===== src/rtl/rv_skid.sv =====
// Fully registered valid/ready slice: a two-entry buffer (output register plus
// skid register) that cuts the combinational ready path between slave and master.
module rv_skid #(
  parameter int unsigned wd = 4
) (
  input  logic          clk,
  input  logic          rst,
  input  logic [wd-1:0] datain,
  input  logic          datain_val,
  output logic          datain_rdy,
  input  logic          dataout_rdy,
  output logic          dataout_val,
  output logic [wd-1:0] dataout,
  output logic [1:0]    count
);

  localparam int unsigned CW = 2;

  typedef enum logic [1:0] {
    S_EMPTY = 2'd0,
    S_BUSY  = 2'd1,
    S_FULL  = 2'd2
  } state_t;

  state_t          state_q;
  state_t          next_state;
  logic [wd-1:0]   skid;

  logic            in_fire;
  logic            out_fire;
  logic            load_head;
  logic            head_from_skid;
  logic            load_skid;
  logic            next_val;
  logic            next_rdy;
  logic [CW-1:0]   next_count;

  // Handshakes as seen at the coming edge; both qualifiers are flop outputs.
  assign in_fire  = datain_val && datain_rdy;
  assign out_fire = dataout_val && dataout_rdy;

  // Next-state and datapath steering.
  always_comb begin
    next_state     = state_q;
    load_head      = 1'b0;
    head_from_skid = 1'b0;
    load_skid      = 1'b0;
    unique case (state_q)
      S_EMPTY: begin
        if (in_fire) begin
          load_head  = 1'b1;
          next_state = S_BUSY;
        end
      end
      S_BUSY: begin
        if (in_fire && out_fire) begin
          load_head = 1'b1;
        end else if (in_fire) begin
          load_skid  = 1'b1;
          next_state = S_FULL;
        end else if (out_fire) begin
          next_state = S_EMPTY;
        end
      end
      S_FULL: begin
        if (out_fire) begin
          load_head      = 1'b1;
          head_from_skid = 1'b1;
          next_state     = S_BUSY;
        end
      end
      default: next_state = S_EMPTY;
    endcase
  end

  // Registered flags derived from where the buffer is headed.
  always_comb begin
    next_val   = (next_state != S_EMPTY);
    next_rdy   = (next_state != S_FULL);
    next_count = CW'(0);
    unique case (next_state)
      S_BUSY:  next_count = CW'(1);
      S_FULL:  next_count = CW'(2);
      default: next_count = CW'(0);
    endcase
  end

  always_ff @(posedge clk) begin
    if (rst) begin
      state_q     <= S_EMPTY;
      dataout_val <= 1'b0;
      datain_rdy  <= 1'b0;
      count       <= CW'(0);
      dataout     <= wd'(0);
      skid        <= wd'(0);
    end else begin
      state_q     <= next_state;
      dataout_val <= next_val;
      datain_rdy  <= next_rdy;
      count       <= next_count;
      if (load_head) begin
        dataout <= head_from_skid ? skid : datain;
      end
      if (load_skid) begin
        skid <= datain;
      end
    end
  end

endmodule


===== config.mk =====
export PLATFORM = ihp-sg13g2
export DESIGN_NAME = rv_skid
export DESIGN_NICKNAME = d
export VERILOG_FILES = /design/src/rtl/rv_skid.sv
export SDC_FILE = /design/constraint.sdc
export NUM_CORES = 1
export LEC_CHECK = 0
export BUFFER_PORTS_ARGS = -buffer_cell sg13g2_buf_2
export CELL_PAD_IN_SITES_DETAIL_PLACEMENT = 0
export CELL_PAD_IN_SITES_GLOBAL_PLACEMENT = 1
export CORE_AREA = 24 24 87 90
export DETAILED_ROUTE_END_ITERATION = 8
export DIE_AREA = 0 0 111 114
export PLACE_DENSITY_LB_ADDON = 0.1
export SYNTH_ARGS = -nofsm -noshare
export SYNTH_HDL_FRONTEND = slang
export SYNTH_SLANG_ARGS = --single-unit

===== constraint.sdc =====
create_clock -name clk -period 1.5 [get_ports clk]
set_input_delay 0.225 -clock clk [delete_from_list [all_inputs] [get_ports clk]]
set_output_delay 0.225 -clock clk [all_outputs]
set_load 0.05 [all_outputs]

==> impl_metrics.ini <==
[yosys]
yosysTopAreaCell = dfrbpq_1
yosys_warnings = 1
postSynthAreaPerCell_um2 = 16.4
synth_top_area_share_pct = 54.9
ys_seq_area_share_pct = 54.9
synth_area_leaders = dfrbpq_1, a21oi_1, nor3_1
ys_seq_elements = 14
synth_cells = 76
synth_cell_type_count = 20
syn_area_um2 = 1250

[finish]
area_delta_synth_final_pct = 20.1
final_area_um2 = 1500
seqCellArea_um2 = 686
nFillCells = 265
nets = 116
multiInputGateArea_um2 = 508
diodes = 0
final_util_pct = 39.4
drive_gt1_share_pct = 18.9
final_common_cell = buf_2
final_cell_mix = buf_2, dfrbpq_1, tiehi, a21oi_1, nor3_1

[pwr]
p_comb_share_pct = 12.8
p_int_uw = 598
p_sw_share_pct = 19.0
p_sw_uw = 140
p_leak_uw = 0.145
seq_power_share_pct = 72.4
p_total_uw = 739
p_per_area_nw_per_um2 = 493
pwr-share-clk_pct = 14.8
peakVddDrop_uv = 1650

[critical_path]
crit_path_start_kind = flip-flop
critPathCaptureType = flip-flop
critPathKind = reg2reg
reg2reg_slack_ns = 0.48
reg2reg_to = skid[3]
path_max_fanout = 8
worst_r2r_path_depth = 4
worstPathRequired_ns = 1.56
r2r-start = state_q[1]
cp.arrival_ns = 1.08

[hold_path]
hold_start = datain[1]
whs_path_depth = 3
hold_class = in2reg
hold_path_end = skid[1]

[placed_design]
placed_cell_area_um2 = 1470
dp_slack_ns = 0.437
port_buffers = 15
dp_hpwl_um = 1820
gp_congestion = 0.487

[cts]
cts_hold_buf = 0
tritoncts = built
cts_root_buf = buf_2
cts_buffers = 3
cts-resized-gates = 0
htreeDepth = 1
path_clk_slew_ns = 0.07
postCtsSetupRepairBufs = 0
clock_latency_ns = 0.17
cts_buffer_depth = 2
cts_sinks = 14

[timing]
finalSetupViolCount = 0
drv_fanout = 0
setup_tns_ns = 0
max_slew_margin_pct = 90.1
layout_setup_ws_ns = 0.482
finalClockSkew_ns = 0.000475
fmax_ghz = 0.982
fin_crit_sh_pct = 67.9
worst_pin_slew_ns = 0.248
fin_crit_ns = 1.02
rsz0062_at_grt = no
hold_violations = 0
slew_violations = 0

[status]
status = finished, final reports clean

[die]
fp.dieW_um = 111
fp.dieH_um = 114
coreArea_um2 = 3800
fp-row-count = 16
taps = 0
dieArea_um2 = 12700
initial_core_util_pct = 32.8
io_pins = 16

[global_routing]
grt-ovfl-total = 0
first_global_vias = 561
grt_max_degree = 9
grt_pass1_wl_um = 3460
grt_util_all_layers_pct = 2.55
antenna_found_initial = 0

[detailed_routing]
ant_nets = 0
routed_via_density = 5.29
first_iter_violations = 36
wl_metal3_um = 1080
routed_wl_um = 2210
drc = 0
routed-via-count = 561
dr.pass1.iters = 3
wl_metal2_um = 1080
wl_metal4_um = 45
wl_per_cell_um = 20.8

[job]
max_cap_violations = 0
[cell families after synthesis]
kind of cell / share of synthesized area (%)
and+or+nand+nor: 23.7
AOI/OAI and AO/OA: 17.0
DFF: 54.9
buffers and inverters: 3.78
other: 0.581
[critical path, cell delays in order, from the launching register on]
cell and delay, ns:
dfrbpq_1 0.22, nand3b_1 0.24, nor3_2 0.25, nand2b_1 0.13, a21oi_1 0.06
[how the worst max path moves through the flow]
stage / start / end / slack, ns / cells past startpoint
final: state_q[1] / skid[3] / 0.48 / 4
after global routing: state_q[1] / skid[3] / 0.34 / 4
after CTS: state_q[1] / skid[3] / 0.49 / 4
after detailed placement: datain_val / skid[3] / 0.44 / 5
after global placement: datain_val / skid[3] / 0.44 / 5
after floorplan: datain_rdy / dataout[0] / 0.44 / 4
[through the flow]
stage / std cells / hold slack (ns)
2_1_floorplan: 89 / 0.284
3_5_place_dp: 103 / 0.304
3_3_place_gp: 103 / 0.302
6_report: 106 / 0.222
4_1_cts: 106 / 0.208
5_1_grt: 106 / 0.208
[power by group through the flow]
stage	sequential, µW	clock [µW]	combinational, µW
floorplan	571	0	38.8
global placement	545	0	95.9
detailed placement	545	0	95.9
CTS	533	120	96.0
global route	534	131	104
finish	535	109	94.8
[state kept, by name, indices dropped and copies added (netlist names)]
register and cells:
skid 4, dataout_val 1, state_q 2, count 2, datain_rdy 1, dataout 4
[synthesized netlist by cell type]
| master | n |
|---|---|
| a21oi_1 | 11 |
| and2_1 | 2 |
| nor2b_1 | 2 |
| inv_1 | 6 |
| tiehi | 1 |
| a221oi_1 | 4 |
| or2_1 | 2 |
| o21ai_1 | 2 |
| nor3_2 | 1 |
| nor2_1 | 4 |
| a22oi_1 | 1 |
| a21o_1 | 2 |
| nand3_1 | 2 |
| nor3_1 | 8 |
| nand3b_1 | 1 |
| buf_1 | 2 |
| nor2b_2 | 1 |
| nand2_1 | 6 |
| nand2b_1 | 4 |
| dfrbpq_1 | 14 |
[layout make-up]
cell class | count | area share [%]
sequential | 14 | 45.8
tie | 14 | 6.78
timing repair buffer | 16 | 9.56
clock buffer | 3 | 1.82
inverter | 6 | 2.18
multi-input combinational | 53 | 33.9
[layer usage]
layer,track usage (%),share of wire (%)
Metal5,0,0
Metal4,0,2.0
Metal3,4.21,49
Metal2,6.25,49
Note: power is estimated with default switching activity, not from simulation.
